This run uses the ASAP7 PDK with modified .lib files. The gates' delay, capacitance and power values were changed, so the results differ from those of the original ASAP7. The other PDK files (.lef, .gds, wire RC) are unchanged.

File: src/rtl/gate_sweep_pkg.sv
// Shared definitions for the gate truth-table sweeper: FSM encoding and limits.
package gate_sweep_pkg;

  typedef enum logic [1:0] {
    IDLE   = 2'd0,
    SETTLE = 2'd1,
    EMIT   = 2'd2,
    DONE   = 2'd3
  } sweep_state_t;

  localparam int MAX_N_IN = 4;

endpackage

File: src/rtl/sweep_settle_timer.sv
// Loadable down-counter; expire flags the last cycle of a settle interval (count==1).
module sweep_settle_timer #(
  parameter int CNT_W = 1
) (
  input  logic             clk,
  input  logic             rst,
  input  logic             load,
  input  logic [CNT_W-1:0] load_val,
  output logic             expire
);

  logic [CNT_W-1:0] cnt;

  // Stops at zero so an idle timer never re-expires on its own.
  always_ff @(posedge clk or posedge rst) begin
    if (rst) begin
      cnt <= '0;
    end else if (load) begin
      cnt <= load_val;
    end else if (cnt != '0) begin
      cnt <= cnt - CNT_W'(1);
    end
  end

  assign expire = (cnt == CNT_W'(1));

endmodule

File: src/rtl/gate_truth_table_sweeper.sv
// Drives every input combination of a gate under test, samples its output after a
// settle delay, emits each row over valid/ready and accumulates the full truth table.
module gate_truth_table_sweeper
  import gate_sweep_pkg::*;
#(
  parameter int N_IN          = 1,
  parameter int SETTLE_CYCLES = 1
) (
  input  logic                 clk,
  input  logic                 rst,
  input  logic                 start,
  output logic [N_IN-1:0]      gate_in,
  input  logic                 gate_out,
  output logic                 busy,
  output logic                 row_valid,
  input  logic                 row_ready,
  output logic [N_IN-1:0]      row_idx,
  output logic                 row_out,
  output logic [(1<<N_IN)-1:0] table_out,
  output logic                 done
);

  localparam int              ROWS  = 1 << N_IN;
  localparam int              CNT_W = $clog2(SETTLE_CYCLES + 1);
  localparam logic [N_IN-1:0] LAST  = N_IN'(ROWS - 1);

  if (SETTLE_CYCLES < 1) begin : g_bad_settle
    $error("SETTLE_CYCLES must be at least 1");
  end
  if (N_IN < 1 || N_IN > MAX_N_IN) begin : g_bad_n_in
    $error("N_IN out of range 1..MAX_N_IN");
  end

  sweep_state_t        state_q, state_d;
  logic [N_IN-1:0]     gate_in_d, row_idx_d;
  logic [ROWS-1:0]     table_d;
  logic                row_out_d, busy_d, row_valid_d, done_d;
  logic                load, expire;

  sweep_settle_timer #(.CNT_W(CNT_W)) u_timer (
    .clk      (clk),
    .rst      (rst),
    .load     (load),
    .load_val (CNT_W'(SETTLE_CYCLES)),
    .expire   (expire)
  );

  always_comb begin
    state_d     = state_q;
    gate_in_d   = gate_in;
    row_idx_d   = row_idx;
    row_out_d   = row_out;
    table_d     = table_out;
    busy_d      = busy;
    row_valid_d = row_valid;
    done_d      = 1'b0;
    load        = 1'b0;
    case (state_q)
      IDLE: begin
        if (start) begin
          gate_in_d = '0;
          row_idx_d = '0;
          table_d   = '0;
          load      = 1'b1;
          busy_d    = 1'b1;
          state_d   = SETTLE;
        end
      end
      SETTLE: begin
        // gate_out is only ever observed here, on the final settle cycle.
        if (expire) begin
          row_out_d          = gate_out;
          table_d[row_idx]   = gate_out;
          row_valid_d        = 1'b1;
          state_d            = EMIT;
        end
      end
      EMIT: begin
        if (row_valid && row_ready) begin
          row_valid_d = 1'b0;
          if (row_idx == LAST) begin
            busy_d  = 1'b0;
            done_d  = 1'b1;
            state_d = DONE;
          end else begin
            row_idx_d = row_idx + N_IN'(1);
            gate_in_d = row_idx + N_IN'(1);
            load      = 1'b1;
            state_d   = SETTLE;
          end
        end
      end
      DONE: begin
        state_d = IDLE;
      end
      default: begin
        state_d = IDLE;
      end
    endcase
  end

  always_ff @(posedge clk or posedge rst) begin
    if (rst) begin
      state_q   <= IDLE;
      gate_in   <= '0;
      row_idx   <= '0;
      row_out   <= 1'b0;
      table_out <= '0;
      busy      <= 1'b0;
      row_valid <= 1'b0;
      done      <= 1'b0;
    end else begin
      state_q   <= state_d;
      gate_in   <= gate_in_d;
      row_idx   <= row_idx_d;
      row_out   <= row_out_d;
      table_out <= table_d;
      busy      <= busy_d;
      row_valid <= row_valid_d;
      done      <= done_d;
    end
  end

endmodule
File: config.mk
export PLATFORM = asap7
export DESIGN_NAME = gate_truth_table_sweeper
export DESIGN_NICKNAME = d
export VERILOG_FILES = /design/src/rtl/gate_sweep_pkg.sv /design/src/rtl/sweep_settle_timer.sv /design/src/rtl/gate_truth_table_sweeper.sv
export SDC_FILE = /design/constraint.sdc
export NUM_CORES = 1
export LEC_CHECK = 0
export BUFFER_PORTS_ARGS = -buffer_cell BUFx2_ASAP7_75t_R
export CAP_MARGIN = 5
export CORE_AREA = 3 3 7.7 7.9
export CORNER = TC
export DETAILED_ROUTE_END_ITERATION = 6
export DIE_AREA = 0 0 10.7 10.9
export PLACE_DENSITY_LB_ADDON = 0.1
export SLEW_MARGIN = 0
export SYNTH_ARGS = -nofsm -noshare
export SYNTH_HDL_FRONTEND = slang
export SYNTH_SLANG_ARGS = --single-unit
export TC_NLDM_LIB_FILES = /design/modified/asap7sc7p5t_AO_RVT_TT_nldm_211120.lib /design/modified/asap7sc7p5t_INVBUF_RVT_TT_nldm_220122.lib /design/modified/asap7sc7p5t_OA_RVT_TT_nldm_211120.lib /design/modified/asap7sc7p5t_SIMPLE_RVT_TT_nldm_211120.lib /design/modified/asap7sc7p5t_SEQ_RVT_TT_nldm_220123.lib
File: constraint.sdc
# times in ps, capacitances in fF
create_clock -name clk -period 220 [get_ports clk]
set_clock_uncertainty 15 [all_clocks]
set_input_delay 22 -clock clk [delete_from_list [all_inputs] [get_ports clk]]
set_output_delay 22 -clock clk [all_outputs]
set_load 1 [all_outputs]
File: asap7_excerpts/config.mk
# From asap7/config.mk (excerpt)
# A value set with ?= is a default, which the design's own settings replace.
export DONT_USE_CELLS          = *x1p*_ASAP7* *xp*_ASAP7*
export DONT_USE_CELLS          += SDF* ICG*
export IO_PLACER_H             ?= M4
export IO_PLACER_V             ?= M5
export MIN_ROUTING_LAYER       ?= M2
export MIN_CLK_ROUTING_LAYER   ?= M4
export MAX_ROUTING_LAYER       ?= M7
File: asap7_excerpts/tech.lef
# From asap7/lef/asap7_tech_1x_201209.lef (excerpt)
LAYER M2
  TYPE ROUTING ;
  DIRECTION HORIZONTAL ;
  WIDTH 0.018 ;
  PITCH 0.045 0.036 ;
END M2
LAYER M3
  TYPE ROUTING ;
  DIRECTION VERTICAL ;
  PITCH 0.036 ;
  WIDTH 0.018 ;
END M3
LAYER M4
  TYPE ROUTING ;
  DIRECTION HORIZONTAL ;
  PITCH 0.048 ;
  WIDTH 0.024 ;
END M4
LAYER M5
  TYPE ROUTING ;
  DIRECTION VERTICAL ;
  PITCH 0.048 ;
  WIDTH 0.024 ;
END M5
LAYER M6
  TYPE ROUTING ;
  DIRECTION HORIZONTAL ;
  PITCH 0.064 ;
  WIDTH 0.032 ;
END M6
LAYER M7
  TYPE ROUTING ;
  DIRECTION VERTICAL ;
  PITCH 0.064 ;
  WIDTH 0.032 ;
  TYPE ROUTING ;
  DIRECTION VERTICAL ;
END M7
# From asap7/lef/asap7sc7p5t_28_R_1x_220121a.lef (excerpt)
SITE asap7sc7p5t
  CLASS CORE ;
  SIZE 0.054 BY 0.270 ;
END asap7sc7p5t
File: asap7_excerpts/setRC.tcl
# From asap7/setRC.tcl (excerpt)
# kohm/um and fF/um, for estimates until the routed wires are extracted.
set_layer_rc -layer M2 -resistance 4.62311E-02 -capacitance 1.84542E-01
set_layer_rc -layer M3 -resistance 3.63251E-02 -capacitance 1.53955E-01
set_layer_rc -layer M4 -resistance 2.03083E-02 -capacitance 1.89434E-01
set_layer_rc -layer M5 -resistance 1.93005E-02 -capacitance 1.71593E-01
set_layer_rc -layer M6 -resistance 1.18619E-02 -capacitance 1.76146E-01
set_layer_rc -layer M7 -resistance 1.25311E-02 -capacitance 1.47030E-01
set_wire_rc -signal -resistance 3.23151E-02 -capacitance 1.73323E-01
set_wire_rc -clock -resistance 5.13971E-02 -capacitance 1.44549E-01
File: asap7_excerpts/modified/cells.lib
/* modified .lib: these are not the original PDK's values */
/* An excerpt, not the whole library; the values are the modified ones that the flow read. Cells:
   for some kinds of gate, the type with the most total area after synthesis (run 1). It also covers
   part of the worst setup path after synthesis (run 1). Delay tables are given for some arcs of
   that path, cut to the rows and columns near its slews and loads. Of an arc's conditions, only
   those that set its delay on the path are kept. The other tables are samples, cut to their first
   index points. Units and nominal conditions, the same in each file, are given once. Other cells,
   attributes and tables are omitted. */
/* /design/modified/asap7sc7p5t_AO_RVT_TT_nldm_211120.lib (modified) */
library (asap7sc7p5t_AO_RVT_TT_nldm_211120) {
  delay_model : table_lookup;
  capacitive_load_unit (1,ff);
  leakage_power_unit : "1pW";
  time_unit : "1ps";
  voltage_unit : "1V";
  input_threshold_pct_fall : 50;
  input_threshold_pct_rise : 50;
  nom_voltage : 0.7;
  output_threshold_pct_fall : 50;
  output_threshold_pct_rise : 50;
  slew_lower_threshold_pct_fall : 10;
  slew_lower_threshold_pct_rise : 10;
  slew_upper_threshold_pct_fall : 90;
  slew_upper_threshold_pct_rise : 90;
  lu_table_template (delay_template_7x7_x1) {
    variable_1 : input_net_transition;
    variable_2 : total_output_net_capacitance;
  }
  power_lut_template (power_template_7x7_x1) {
    variable_1 : input_transition_time;
    variable_2 : total_output_net_capacitance;
  }
  cell (AO21x1_ASAP7_75t_R) {
    area : 0.08748;
    leakage_power () {
      value : 65.5198;
    }
    pin (Y) {
      direction : output;
      function : "(A1 * A2) + (B)";
      max_capacitance : 46.08;
      internal_power () {
        related_pin : "B";
        when : "(!A1 * !A2)";
        rise_power (power_template_7x7_x1) {
          index_1 ("5, 10, 20");
          index_2 ("0.72, 1.44, 2.88");
          values ( \
            "0.111179, 0.115639, 0.11929", \
            "0.106603, 0.110811, 0.114596", \
            "0.10212, 0.105666, 0.110442" \
          );
        }
      }
    }
    pin (A1) {
      direction : input;
      capacitance : 0.639429;
      rise_capacitance : 0.639429;
      fall_capacitance : 0.629601;
    }
    pin (A2) {
      direction : input;
      capacitance : 0.655523;
      rise_capacitance : 0.655523;
      fall_capacitance : 0.655051;
    }
    pin (B) {
      direction : input;
      capacitance : 0.656348;
      rise_capacitance : 0.649186;
      fall_capacitance : 0.656348;
    }
  }
  cell (AO32x1_ASAP7_75t_R) {
    area : 0.11664;
    pin (Y) {
      direction : output;
      function : "(A1 * A2 * A3) + (B1 * B2)";
      max_capacitance : 46.08;
      timing () {
        related_pin : "A3";
        timing_sense : positive_unate;
        timing_type : combinational;
        when : "(A1 * A2 * B1 * !B2)";
        cell_rise (delay_template_7x7_x1) {
          index_1 ("10, 20");
          index_2 ("0.72, 1.44, 2.88");
          values ( \
            "19.9495, 23.0725, 28.4605", \
            "21.4126, 24.5297, 29.9232" \
          );
        }
      }
    }
    pin (A1) {
      direction : input;
      capacitance : 0.577759;
      rise_capacitance : 0.573288;
      fall_capacitance : 0.577759;
    }
    pin (A2) {
      direction : input;
      capacitance : 0.479403;
      rise_capacitance : 0.479403;
      fall_capacitance : 0.475159;
    }
    pin (A3) {
      direction : input;
      capacitance : 0.535126;
      rise_capacitance : 0.535126;
      fall_capacitance : 0.530209;
    }
    pin (B1) {
      direction : input;
      capacitance : 0.509509;
      rise_capacitance : 0.509509;
      fall_capacitance : 0.509493;
    }
    pin (B2) {
      direction : input;
      capacitance : 0.461303;
      rise_capacitance : 0.461303;
      fall_capacitance : 0.454795;
    }
  }
}
/* /design/modified/asap7sc7p5t_INVBUF_RVT_TT_nldm_220122.lib (modified) */
library (asap7sc7p5t_INVBUF_RVT_TT_nldm_211120) {
  lu_table_template (delay_template_7x7_x1) {
    variable_1 : input_net_transition;
    variable_2 : total_output_net_capacitance;
  }
  power_lut_template (power_template_7x7_x1) {
    variable_1 : input_transition_time;
    variable_2 : total_output_net_capacitance;
  }
  cell (BUFx6f_ASAP7_75t_R) {
    area : 0.1458;
    leakage_power () {
      value : 159.616;
    }
    pin (Y) {
      direction : output;
      function : "A";
      max_capacitance : 184.32;
      timing () {
        related_pin : "A";
        timing_sense : positive_unate;
        timing_type : combinational;
        cell_fall (delay_template_7x7_x1) {
          index_1 ("20, 40");
          index_2 ("5.76, 11.52");
          values ( \
            "29.1138, 33.7859", \
            "36.7069, 41.5412" \
          );
        }
      }
    }
    pin (A) {
      direction : input;
      capacitance : 1.65996;
      rise_capacitance : 1.65833;
      fall_capacitance : 1.65996;
    }
  }
  cell (INVx1_ASAP7_75t_R) {
    area : 0.04374;
    leakage_power () {
      value : 27.6258;
    }
    pin (Y) {
      direction : output;
      function : "!A";
      max_capacitance : 46.08;
      internal_power () {
        related_pin : "A";
        rise_power (power_template_7x7_x1) {
          index_1 ("5, 10, 20");
          index_2 ("0.72, 1.44");
          values ( \
            "0.186011, 0.190878", \
            "0.177843, 0.182434", \
            "0.174978, 0.177881" \
          );
        }
      }
    }
    pin (A) {
      direction : input;
      capacitance : 0.799707;
      rise_capacitance : 0.799707;
      fall_capacitance : 0.799345;
    }
  }
  cell (INVx3_ASAP7_75t_R) {
    area : 0.0729;
    pin (Y) {
      direction : output;
      function : "!A";
      max_capacitance : 92.16;
      timing () {
        related_pin : "A";
        timing_sense : negative_unate;
        timing_type : combinational;
        cell_rise (delay_template_7x7_x1) {
          index_1 ("5, 10, 20");
          index_2 ("2.88, 5.76, 11.52");
          values ( \
            "7.21326, 10.7982, 17.9978", \
            "8.9232, 12.5295, 19.7083", \
            "11.8564, 16.0654, 23.2041" \
          );
        }
      }
    }
    pin (A) {
      direction : input;
      capacitance : 2.27925;
      rise_capacitance : 2.2778;
      fall_capacitance : 2.27925;
    }
  }
}
/* /design/modified/asap7sc7p5t_OA_RVT_TT_nldm_211120.lib (modified) */
library (asap7sc7p5t_OA_RVT_TT_nldm_211120) {
  lu_table_template (delay_template_7x7_x1) {
    variable_1 : input_net_transition;
    variable_2 : total_output_net_capacitance;
  }
  cell (OA21x2_ASAP7_75t_R) {
    area : 0.10206;
    leakage_power () {
      value : 113.806;
    }
    pin (Y) {
      direction : output;
      function : "(A1 * B) + (A2 * B)";
      max_capacitance : 92.16;
      timing () {
        related_pin : "A1";
        timing_sense : positive_unate;
        timing_type : combinational;
        cell_rise (delay_template_7x7_x1) {
          index_1 ("5, 10");
          index_2 ("1.44, 2.88, 5.76");
          values ( \
            "17.2486, 20.2644, 25.4988", \
            "18.4923, 21.5061, 26.734" \
          );
        }
      }
    }
    pin (A1) {
      direction : input;
      capacitance : 0.576871;
      rise_capacitance : 0.569031;
      fall_capacitance : 0.576871;
    }
    pin (A2) {
      direction : input;
      capacitance : 0.608287;
      rise_capacitance : 0.607281;
      fall_capacitance : 0.608287;
    }
    pin (B) {
      direction : input;
      capacitance : 0.59556;
      rise_capacitance : 0.59556;
      fall_capacitance : 0.587715;
    }
  }
}
/* /design/modified/asap7sc7p5t_SIMPLE_RVT_TT_nldm_211120.lib (modified) */
library (asap7sc7p5t_SIMPLE_RVT_TT_nldm_211120) {
  lu_table_template (delay_template_7x7_x1) {
    variable_1 : input_net_transition;
    variable_2 : total_output_net_capacitance;
  }
  cell (AND3x4_ASAP7_75t_R) {
    area : 0.20412;
    leakage_power () {
      value : 155.234;
    }
    pin (Y) {
      direction : output;
      function : "(A * B * C)";
      max_capacitance : 184.32;
      timing () {
        related_pin : "A";
        timing_sense : positive_unate;
        timing_type : combinational;
        cell_rise (delay_template_7x7_x1) {
          index_1 ("20, 40");
          index_2 ("2.88, 5.76, 11.52");
          values ( \
            "33.2507, 37.9594, 45.8054", \
            "39.4336, 44.0862, 52.0622" \
          );
        }
      }
    }
    pin (A) {
      direction : input;
      capacitance : 1.31328;
      rise_capacitance : 1.31141;
      fall_capacitance : 1.31328;
    }
    pin (B) {
      direction : input;
      capacitance : 1.25775;
      rise_capacitance : 1.25775;
      fall_capacitance : 1.20961;
    }
    pin (C) {
      direction : input;
      capacitance : 1.29992;
      rise_capacitance : 1.29992;
      fall_capacitance : 1.25038;
    }
  }
  cell (NAND2x1_ASAP7_75t_R) {
    area : 0.08748;
    leakage_power () {
      value : 51.0919;
    }
    pin (Y) {
      direction : output;
      function : "(!A) + (!B)";
      max_capacitance : 46.08;
      timing () {
        related_pin : "A";
        timing_sense : negative_unate;
        timing_type : combinational;
        cell_rise (delay_template_7x7_x1) {
          index_1 ("5, 10");
          index_2 ("0.72, 1.44, 2.88");
          values ( \
            "9.02808, 11.6069, 16.6368", \
            "10.5205, 13.184, 18.1971" \
          );
        }
      }
    }
    pin (A) {
      direction : input;
      capacitance : 1.00008;
      rise_capacitance : 1.00008;
      fall_capacitance : 0.963511;
    }
    pin (B) {
      direction : input;
      capacitance : 1.00023;
      rise_capacitance : 0.998731;
      fall_capacitance : 1.00023;
    }
  }
  cell (NOR2x1_ASAP7_75t_R) {
    area : 0.08748;
    leakage_power () {
      value : 31.1839;
    }
    pin (Y) {
      direction : output;
      function : "(!A * !B)";
      max_capacitance : 46.08;
      timing () {
        related_pin : "A";
        timing_sense : negative_unate;
        timing_type : combinational;
        cell_rise (delay_template_7x7_x1) {
          index_1 ("5, 10");
          index_2 ("0.72, 1.44");
          values ( \
            "6.7422, 8.78036", \
            "7.83449, 9.88874" \
          );
        }
      }
    }
    pin (A) {
      direction : input;
      capacitance : 1.36185;
      rise_capacitance : 1.31069;
      fall_capacitance : 1.36185;
    }
    pin (B) {
      direction : input;
      capacitance : 1.38336;
      rise_capacitance : 1.38336;
      fall_capacitance : 1.38001;
    }
  }
  cell (OR4x1_ASAP7_75t_R) {
    area : 0.10206;
    leakage_power () {
      value : 39.0838;
    }
    pin (Y) {
      direction : output;
      function : "(A) + (B) + (C) + (D)";
      max_capacitance : 46.08;
      timing () {
        related_pin : "A";
        timing_sense : positive_unate;
        timing_type : combinational;
        cell_rise (delay_template_7x7_x1) {
          index_1 ("5, 10");
          index_2 ("0.72, 1.44, 2.88");
          values ( \
            "12.8217, 15.7341, 21.2659", \
            "14.4318, 17.3305, 22.8675" \
          );
        }
      }
    }
    pin (A) {
      direction : input;
      capacitance : 0.846568;
      rise_capacitance : 0.846568;
      fall_capacitance : 0.841347;
    }
    pin (B) {
      direction : input;
      capacitance : 0.783634;
      rise_capacitance : 0.768325;
      fall_capacitance : 0.783634;
    }
    pin (C) {
      direction : input;
      capacitance : 0.777843;
      rise_capacitance : 0.762581;
      fall_capacitance : 0.777843;
    }
    pin (D) {
      direction : input;
      capacitance : 0.805469;
      rise_capacitance : 0.787805;
      fall_capacitance : 0.805469;
    }
  }
  cell (TIEHIx1_ASAP7_75t_R) {
    area : 0.04374;
    leakage_power () {
      value : 0.412112;
    }
    pin (H) {
      direction : output;
      function : "1";
    }
  }
}
/* /design/modified/asap7sc7p5t_SEQ_RVT_TT_nldm_220123.lib (modified) */
library (asap7sc7p5t_SEQ_RVT_TT_nldm_220123) {
  lu_table_template (delay_template_7x7) {
    variable_1 : input_net_transition;
    variable_2 : total_output_net_capacitance;
  }
  power_lut_template (passive_power_template_7x1) {
    variable_1 : input_transition_time;
  }
  cell (DFFASRHQNx1_ASAP7_75t_R) {
    area : 0.37908;
    leakage_power () {
      value : 225.073;
    }
    pin (QN) {
      direction : output;
      function : "IQN";
      max_capacitance : 46.08;
      timing () {
        related_pin : "CLK";
        timing_sense : non_unate;
        timing_type : rising_edge;
        cell_fall (delay_template_7x7) {
          index_1 ("5, 10");
          index_2 ("0.72, 1.44, 2.88");
          values ( \
            "38.7141, 43.0184, 49.7399", \
            "39.9806, 44.2948, 51.0196" \
          );
        }
      }
    }
    pin (CLK) {
      direction : input;
      capacitance : 0.712864;
      rise_capacitance : 0.712864;
      fall_capacitance : 0.710088;
      internal_power () {
        when : "(!D * !RESETN * !SETN * !QN)";
        rise_power (passive_power_template_7x1) {
          index_1 ("5, 10");
          values ( \
            "0.435233, 0.430496" \
          );
        }
      }
    }
    pin (D) {
      direction : input;
      capacitance : 0.864986;
      rise_capacitance : 0.864986;
      fall_capacitance : 0.860483;
    }
    pin (RESETN) {
      direction : input;
      capacitance : 1.13928;
      rise_capacitance : 1.13928;
      fall_capacitance : 1.13548;
    }
    pin (SETN) {
      direction : input;
      capacitance : 1.66235;
      rise_capacitance : 1.65895;
      fall_capacitance : 1.66235;
    }
    ff (IQN,IQNN) {
      clear : "!SETN";
      clocked_on : "CLK";
      next_state : "!D";
      preset : "!RESETN";
    }
  }
}
(results with the modified .lib)
Cells and area after synthesis (run 1), for the excerpt's cell types
{"cell_type": "DFFASRHQNx1", "n": 11, "area_um2": 4.170}
{"cell_type": "INVx1", "n": 11, "area_um2": 0.481}
{"cell_type": "AO21x1", "n": 5, "area_um2": 0.437}
{"cell_type": "OA21x2", "n": 4, "area_um2": 0.408}
{"cell_type": "AO32x1", "n": 2, "area_um2": 0.233}
{"cell_type": "AND3x4", "n": 1, "area_um2": 0.204}
{"cell_type": "OR4x1", "n": 2, "area_um2": 0.204}
{"cell_type": "BUFx6f", "n": 1, "area_um2": 0.146}
{"cell_type": "NAND2x1", "n": 1, "area_um2": 0.087}
{"cell_type": "NOR2x1", "n": 1, "area_um2": 0.087}
{"cell_type": "INVx3", "n": 1, "area_um2": 0.073}
{"cell_type": "TIEHIx1", "n": 1, "area_um2": 0.044}
{"cell_type": "other types (13)", "n": 15, "area_um2": 1.822}
{"cell_type": "all cells", "n": 56, "area_um2": 8.398}

Worst setup path after synthesis (run 1), arc by arc
Ideal clock, no wire load.
{"block": "synth_launch", "path_kind": "register to register", "launch_clk_at_ps": 0.0}
{"cell_type": "DFFASRHQNx1", "pins": "CLK to QN", "edge_in_out": "rise to fall", "input_transition_ps": 0.0, "load_fF": 1.66, "cell_delay_ps": 42.8}
{"cell_type": "BUFx6f", "pins": "A to Y", "edge_in_out": "fall to fall", "input_transition_ps": 21.7, "load_fF": 8.51, "cell_delay_ps": 32.0}
{"cell_type": "INVx3", "pins": "A to Y", "edge_in_out": "fall to rise", "input_transition_ps": 18.0, "load_fF": 6.15, "cell_delay_ps": 15.8}
{"cell_type": "AND3x4", "pins": "A to Y", "edge_in_out": "rise to rise", "input_transition_ps": 20.5, "load_fF": 2.33, "cell_delay_ps": 32.5}
{"cell_type": "AO32x1", "pins": "A3 to Y", "edge_in_out": "rise to rise", "input_transition_ps": 15.2, "load_fF": 0.86, "cell_delay_ps": 21.3}
{"block": "synth_capture", "arrival_time_ps": 144.5, "required_ps": 189.1, "path_slack_ps": 44.7}

(results with the modified .lib)
==> impl_metrics.tcl, run 1 <==
set metrics [dict create \
    powerDensity_nw_per_um2 27700 \
    regArea_sq_um 4.17 \
    gr-usage-m3 0.0373 \
    seq_area_frac_synth 0.497 \
    wl_per_cell_um 1.46 \
    fin_ws_ps 6.79 \
    fin_tns_setup_ps 0 \
    fin_total_pwr_w 0.000318 \
    fp.coreArea_sq_um 21.3 \
    synth_seq_cells 11 \
    dr_total_vias 637 \
    syn_to_final_growth_pct 36.5 \
    drt_iter0_drc 17 \
    ys_types 25 \
    cp_top_family "flip-flops" \
    end_kind "flip-flop" \
    max_freq_mhz 4690 \
    finalHoldViolCount 0 \
    grt_pass1_wl_um 291 \
    critPathMaxStageDelay_ps 77 \
    setup_viol 0 \
    overflow 0 \
    worstHoldPathType "input port to flip-flop" \
    worstPathCellList "INVx3 > AND3x4 > AO32x1 > BUFx2" \
    n_fill_cell 120 \
    grt_usage 0.0198 \
    rsz0062_at_grt "false" \
    post-place-ws_ps 31.1 \
    crit_type "flip-flop to flip-flop" \
    synthesis.instances 56 \
    first_pass_iters 2 \
    synth_top_area_frac 0.497 \
    period_needed_ps 213 \
    multiInputGateArea_sq_um 3.34 \
    r2r_slack_ps 7 \
    ctsResizeCount 0 \
    wl_um 180 \
    drv_slew 0 \
    worstPathArrival_ps 249 \
    worst_slew_pin_slew_ps 125 \
    die_w_um 10.7 \
    setup.worst_path.start "state_q[0]" \
    post-dp-hpwl_um 143 \
    die_height_um 10.9 \
    cp_slowest_cell "DFFASRHQNx1" \
    num_rows 17 \
    insertion_delay_ps 59 \
    fin_util 0.538 \
    io_buffers 12 \
    status "complete, no violations" \
    gr-usage-m2 0.0388 \
    cts_sinks 11 \
    cts.reportedPaths.clkPinSlew_ps 39 \
    grt-busiest-layer "M2" \
    cp_num_cells 4 \
    ir_drop_v 0.00637 \
    maxCapViolCount 0 \
    gp_congestion 0.461 \
    worst-path-buf-inv 2 \
    r2r-start "state_q[0]" \
    cts_tree "done" \
    yosys.area.top_type "DFFASRHQNx1" \
    nets 95 \
    num_antenna_cells 0 \
    via_per_inst 5.18 \
    start_util 0.394 \
    grt_pass1_vias 617 \
    mostFrequentLayoutCells "BUFx2, INVx1, DFFASRHQNx1, TIEHIx1, AO21x1" \
    power.leakage_nw 4.24 \
    yosys_warnings 1 \
    start_kind "flip-flop" \
    cp.required_ps 255 \
    syn_avg_cell_area_sq_um 0.150 \
    min_period_over_period 0.969 \
    ant_nets 0 \
    grt_max_degree 12 \
    route.detailed.drc 0 \
    design.die.area_sq_um 117 \
    ff2ff_path_depth 4 \
    cp_max_fo 10 \
    use_m4 0.0126 \
    reg_top3 "state_q x2, table_out x2" \
    drive_gt1_frac 0.416 \
    hp-start "start" \
    mostFrequentLayoutCell "BUFx2" \
    htreeDepth 1 \
    syn_area_sq_um 8.40 \
    ios 13 \
    clockBufferDepth 2 \
    root_buffer "BUFx2" \
    cts_made_buffers 3 \
    synthTopCellsByArea "DFFASRHQNx1, INVx1, AO21x1, OA21x2, AO221x1" \
    slew_headroom 0.609 \
    worstHoldPathCells 4 \
]
tightest hold or removal path: stages:
cell and delay, ps:
BUFx2 17, BUFx2 25, AO21x1 18, AOI22x1 8
routing by layer:
| metal | wire length, um | part of all wire | vias up |
|---|---|---|---|
| M6 | 0 | 0 | 0 |
| M4 | 18 | 0.10 | 14 |
| M2 | 64 | 0.36 | 329 |
| M7 | 0 | 0 | - |
| M1 | - | - | 247 |
| M3 | 86 | 0.48 | 47 |
| M5 | 10 | 0.056 | 0 |
what timing repair did:
item	CTS	global route
endpoints found under the setup margin	2	0
hold endpoints to repair	17	0
setup buffers	2	0
hold buffers	6	0
cells in the mapped netlist (all sizes together):
master and n:
OAI21 1, AO31 1, NAND2 1, TIEHI 1
OA211 1, OA21 4, OR5 1, DFFASRHQN 11
NOR2 1, AO32 2, OA31 1, AO221 2
AND3 3, OR4 2, INV 13, AOI22 1
OR3 1, AO21 5, AND2 1, BUF 2
OR2 1
power by group:
part | internal, W | switching, W | leakage, nW
Clock | 0.0000225 | 0.0000304 | 0.121
Combinational | 0.0000685 | 0.0000558 | 2.75
Sequential | 0.000113 | 0.0000275 | 1.37
final cells by class:
cell class | count | area share
Sequential cell | 11 | 0.364
Clock inverter | 1 | 0.00636
Inverter | 13 | 0.0534
Tap cell | 34 | 0.0865
Timing Repair Buffer | 21 | 0.137
Clock buffer | 3 | 0.0191
Multi-Input combinational cell | 29 | 0.291
Tie cell | 11 | 0.0420
cells by family after synthesis:
group | synth area share
buffers and inverters | 0.101
flip-flops | 0.497
other | 0.00521
AND/OR/NAND/NOR | 0.135
AO/OA/AOI/OAI | 0.262
stage by stage:
step | cells | hold WS, ps | instance area (sq um)
6_report | 123 | 2.15 | 11.5
5_1_grt | 123 | 3.15 | 11.5
4_1_cts | 123 | 1.83 | 11.5
3_5_place_dp | 111 | 29.3 | 10.6
3_3_place_gp | 111 | 28.9 | 10.6
2_1_floorplan | 66 | 17.9 | 8.84
final timing paths:
kind / end
worst max-delay path: table_out[1]
worst min register to register: gate_in
min in group asynchronous: gate_in
worst min-delay path: row_idx
max in group asynchronous: busy
worst max register to register: table_out[1]
(Power assumes the default switching activity.)
==> run 2, diff against run 1 <==
--- a/config.mk
+++ b/config.mk
@@ -11,6 +11,7 @@
 export CORNER = TC
 export DETAILED_ROUTE_END_ITERATION = 6
 export DIE_AREA = 0 0 10.7 10.9
+export HOLD_SLACK_MARGIN = 5.0
 export PLACE_DENSITY_LB_ADDON = 0.1
 export SLEW_MARGIN = 0
 export SYNTH_ARGS = -nofsm -noshare
(results with the modified .lib)
==> run 2 against run 1 <==
Critical path type unchanged. Largest cell class unchanged. Sequential cell count unchanged. Largest power group unchanged. Via count increased by 2.7%. Utilization increased by 0.34 points. Final cell count increased by 0.81%. Maximum frequency increased by 0.17%. Total power increased by 0.14%. Non-clock buffer count increased by 1. Worst hold slack improved by 5.9 ps.
==> impl_metrics.tcl, run 2 (synthesis results as in run 1) <==
set metrics [dict create \
    wl_per_cell_um 1.47 \
    post-dp-hpwl_um 143 \
    num_antenna_cells 0 \
    mostFrequentLayoutCells "BUFx2, INVx1, DFFASRHQNx1, TIEHIx1, AO21x1" \
    cts_made_buffers 3 \
    first_pass_iters 2 \
    ctsResizeCount 0 \
    die_height_um 10.9 \
    setup.worst_path.start "state_q[0]" \
    rsz0062_at_grt "false" \
    worstPathCellList "INVx3 > AND3x4 > AO32x1 > BUFx2" \
    cp_max_fo 10 \
    num_rows 17 \
    fin_tns_setup_ps 0 \
    critPathMaxStageDelay_ps 77 \
    cts.reportedPaths.clkPinSlew_ps 39 \
    htreeDepth 1 \
    ant_nets 0 \
    powerDensity_nw_per_um2 27600 \
    slew_headroom 0.610 \
    die_w_um 10.7 \
    grt_pass1_wl_um 293 \
    cts_sinks 11 \
    place_inst 111 \
    ios 13 \
    worstPathArrival_ps 248 \
    grt_usage 0.0200 \
    gp_congestion 0.461 \
    period_needed_ps 213 \
    nets 96 \
    cp.required_ps 256 \
    drt_iter0_drc 18 \
    mostFrequentLayoutCell "BUFx2" \
    start_kind "flip-flop" \
    min_period_over_period 0.968 \
    end_kind "flip-flop" \
    r2r_slack_ps 7 \
    io_buffers 12 \
    overflow 0 \
    drv_slew 0 \
    cp_slowest_cell "DFFASRHQNx1" \
    power.leakage_nw 4.27 \
    crit_type "flip-flop to flip-flop" \
    start_util 0.394 \
    max_freq_mhz 4700 \
    reg_top3 "state_q x2, table_out x2" \
    insertion_delay_ps 59 \
    fp.coreArea_sq_um 21.3 \
    n_fill_cell 121 \
    worst_slew_pin_slew_ps 125 \
    r2r-start "state_q[0]" \
    grt_max_degree 12 \
    drive_gt1_frac 0.422 \
    design.die.area_sq_um 117 \
    final_cells 124 \
    cts_tree "done" \
    worstHoldPathType "input port to async pin" \
    wl_um 182 \
    route.detailed.drc 0 \
    fin_total_pwr_w 0.000318 \
    setup_viol 0 \
    hold_ws_ps 8.02 \
    cp_top_family "flip-flops" \
    root_buffer "BUFx2" \
    worst-path-buf-inv 2 \
    finalHoldViolCount 0 \
    syn_to_final_growth_pct 37.3 \
    grt_pass1_vias 622 \
    status "complete, no violations" \
    dr_total_vias 654 \
    maxCapViolCount 0 \
    via_per_inst 5.27 \
    clockBufferDepth 2 \
    ir_drop_v 0.00636 \
]
[run 2: cell types whose count changed in the layout (fill, tap and decap cells not counted)]
cell,previous run,this run
BUFx2,21,22
[run 2: metal layers]
layer	global-route usage	up-vias	routed length [um]	share of wire
M1	-	249	-	-
M2	0.0394	348	67	0.37
M3	0.0373	44	87	0.48
M4	0.0126	13	18	0.099
M5	0.00849	0	9	0.049
M6	0	0	0	0
M7	0	-	0	0
[run 2: worst paths after layout]
kind,depth (start not counted),to
max,4,table_out[1]
min,3,state_q[0]
max reg2reg,4,table_out[1]
min reg2reg,1,gate_in
max in group asynchronous,3,busy
min in group clk,4,state_q[0]
[run 2: tightest hold or removal path, stage by stage]
cell and delay (ps):
BUFx2 19, BUFx2 22, INVx1 50
[run 2: what timing repair did]
item / in CTS / in global routing
setup buffers: 2 / 0
hold buffers: 7 / 0
hold endpoints to repair: 18 / 0
endpoints found under the setup margin: 2 / 0
[run 2: final cells by class]
cell class | count | area, sq um | share of cell area
Clock inverter | 1 | 0.0729 | 0.00632
Timing Repair Buffer | 22 | 1.65 | 0.143
Tap cell | 34 | 0.991 | 0.0860
Tie cell | 11 | 0.481 | 0.0417
Clock buffer | 3 | 0.219 | 0.0190
Multi-Input combinational cell | 29 | 3.34 | 0.290
Sequential cell | 11 | 4.17 | 0.362
Inverter | 13 | 0.612 | 0.0531
[run 2: through the flow]
step,util,setup WS (ps),instance area (sq um)
2_1_floorplan,-,44.7,8.84
3_3_place_gp,0.495,33.2,10.6
3_5_place_dp,0.495,31.1,10.6
4_1_cts,0.541,9.15,11.5
5_1_grt,0.541,3.76,11.5
6_report,0.541,7.14,11.5
[run 2: report_power, final]
group / leakage, nW / switching (W) / internal [W]
registers: 1.37 / 0.0000274 / 0.000113
clock network: 0.121 / 0.0000304 / 0.0000225
logic: 2.78 / 0.0000559 / 0.0000688
total: 4.27 / 0.000114 / 0.000204
==> run 3, diff against run 2 <==
==> constraint.sdc (replaced) <==
# times in ps, capacitances in fF
create_clock -name clk -period 220 [get_ports clk]
set_clock_uncertainty 15 [all_clocks]
set_input_delay 11 -clock clk [delete_from_list [all_inputs] [get_ports clk]]
set_output_delay 11 -clock clk [all_outputs]
set_load 1 [all_outputs]
(results with the modified .lib)
==> run 3 against run 2 <==
Final cell count did not move. Sequential cell count is the same. Register-to-register slack about the same. Total power decreased by 1.4%. Via count fell by 1.1%.
==> impl_metrics.tcl, run 3 (synthesis results as in run 1) <==
set metrics [dict create \
    grt_pass1_wl_um 287 \
    fp.coreArea_sq_um 21.3 \
    die_height_um 10.9 \
    drv_slew 0 \
    fin_ws_ps 7.86 \
    ant_nets 0 \
    wl_per_cell_um 1.41 \
    grt_max_degree 12 \
    place_area_sq_um 10.6 \
    cts.reportedPaths.clkPinSlew_ps 38 \
    end_kind "flip-flop" \
    post-dp-hpwl_um 143 \
    design.die.area_sq_um 117 \
    route.detailed.drc 0 \
    dr_total_vias 647 \
    ff2ff_path_depth 4 \
    ctsResizeCount 0 \
    via_per_inst 5.22 \
    mostFrequentLayoutCells "BUFx2, INVx1, DFFASRHQNx1, TIEHIx1, AO21x1" \
    clockBufferDepth 2 \
    worstPathCellList "INVx3 > AND3x4 > AO32x1 > BUFx2" \
    rsz0062_at_grt "false" \
    cp_top_family "flip-flops" \
    slew_headroom 0.609 \
    worstPathArrival_ps 247 \
    rr_endpoint "table_out[1]" \
    ir_drop_v 0.00643 \
    post-place-ws_ps 31.1 \
    r2r_slack_ps 8 \
    cp.required_ps 255 \
    n_fill_cell 122 \
    worst_slew_pin_slew_ps 125 \
    cts_sinks 11 \
    start_util 0.394 \
    maxCapViolCount 0 \
    min_period_over_period 0.964 \
    setup.worst_path.start "state_q[0]" \
    grt_usage 0.0195 \
    critPathMaxStageDelay_ps 76 \
    worstHoldPathType "input port to flip-flop" \
    drive_gt1_frac 0.422 \
    power.leakage_nw 4.19 \
    insertion_delay_ps 58 \
    cp_num_cells 4 \
    cts_setup_buffers 0 \
    crit_end "table_out[1]" \
    setup_viol 0 \
    wl_um 175 \
    worst-path-buf-inv 2 \
    status "complete, no violations" \
    reg_top3 "state_q x2, table_out x2" \
    stdcell_area_sq_um 11.5 \
    cts_tree "done" \
    syn_to_final_growth_pct 37.0 \
    crit_type "flip-flop to flip-flop" \
    fin_tns_setup_ps 0 \
    max_freq_mhz 4710 \
    finalHoldViolCount 0 \
    powerDensity_nw_per_um2 27300 \
    overflow 0 \
    die_w_um 10.7 \
    drt_iter0_drc 13 \
    cp_max_fo 10 \
    first_pass_iters 2 \
    mostFrequentLayoutCell "BUFx2" \
    io_buffers 12 \
    num_rows 17 \
    grt_pass1_vias 622 \
    nets 96 \
    ios 13 \
    r2r-start "state_q[0]" \
    num_antenna_cells 0 \
    fin_util 0.540 \
    root_buffer "BUFx2" \
    htreeDepth 1 \
    start_kind "flip-flop" \
    cts_made_buffers 3 \
    gp_congestion 0.461 \
    period_needed_ps 212 \
    cp_slowest_cell "DFFASRHQNx1" \
    fin_total_pwr_w 0.000314 \
]
-- run 3: changes by cell type in the layout (fill, tap and decap cells not counted) --
cell	previous run	this run
BUFx2	22	24
BUFx3	3	1
-- run 3: power breakdown --
part           total [W]  switching (W)  internal [W]
clock network  0.0000525      0.0000300     0.0000225
logic           0.000119      0.0000530     0.0000660
registers       0.000142      0.0000292      0.000113
-- run 3: metal layers --
layer  wire length [um]  global-route usage
M2                   63              0.0385
M3                   81              0.0365
M4                   19              0.0123
M5                   10             0.00849
M6                    0                   0
M7                    0                   0
-- run 3: stage by stage --
step / cells / hold slack [ps]
5_1_grt: 124 / 8.42
3_3_place_gp: 111 / 28.9
3_5_place_dp: 111 / 29.3
6_report: 124 / 7.76
2_1_floorplan: 66 / 6.87
4_1_cts: 124 / 7.88
-- run 3: worst min-delay path by stage --
stage | startpoint | end | slack, ps | cells after the start
finish | start | table_out[0] | 8 | 5
global route | start | table_out[0] | 8 | 5
CTS | start | table_out[0] | 8 | 5
detailed placement | gate_in | gate_in | 29 | 1
global placement | gate_in | gate_in | 29 | 1
floorplan | gate_out | table_out[0] | 7 | 1
-- run 3: area by class of cell --
class                   instances  area [sq um]  area share
tie cells                      11         0.481      0.0418
clock buffers                   3         0.219      0.0190
inverters                      13         0.612      0.0532
multi-input cells              29          3.34       0.290
well taps                      34         0.991      0.0862
flip-flops and latches         11          4.17       0.362
clock inverters                 1        0.0729     0.00634
repair buffers                 22          1.62       0.141
-- run 3: worst min-delay path: cells and delay by family --
| family | cells | cell delay (ps) |
|---|---|---|
| AO/OA/AOI/OAI | 2 | 36 |
| AND/OR/NAND/NOR | 1 | 9 |
| buffers and inverters | 2 | 40 |
-- run 3: what timing repair did --
| item | in CTS | in global routing |
|---|---|---|
| endpoints found under the hold margin | 22 | 0 |
| hold buffers | 9 | 0 |
| setup endpoints to repair | 0 | 0 |
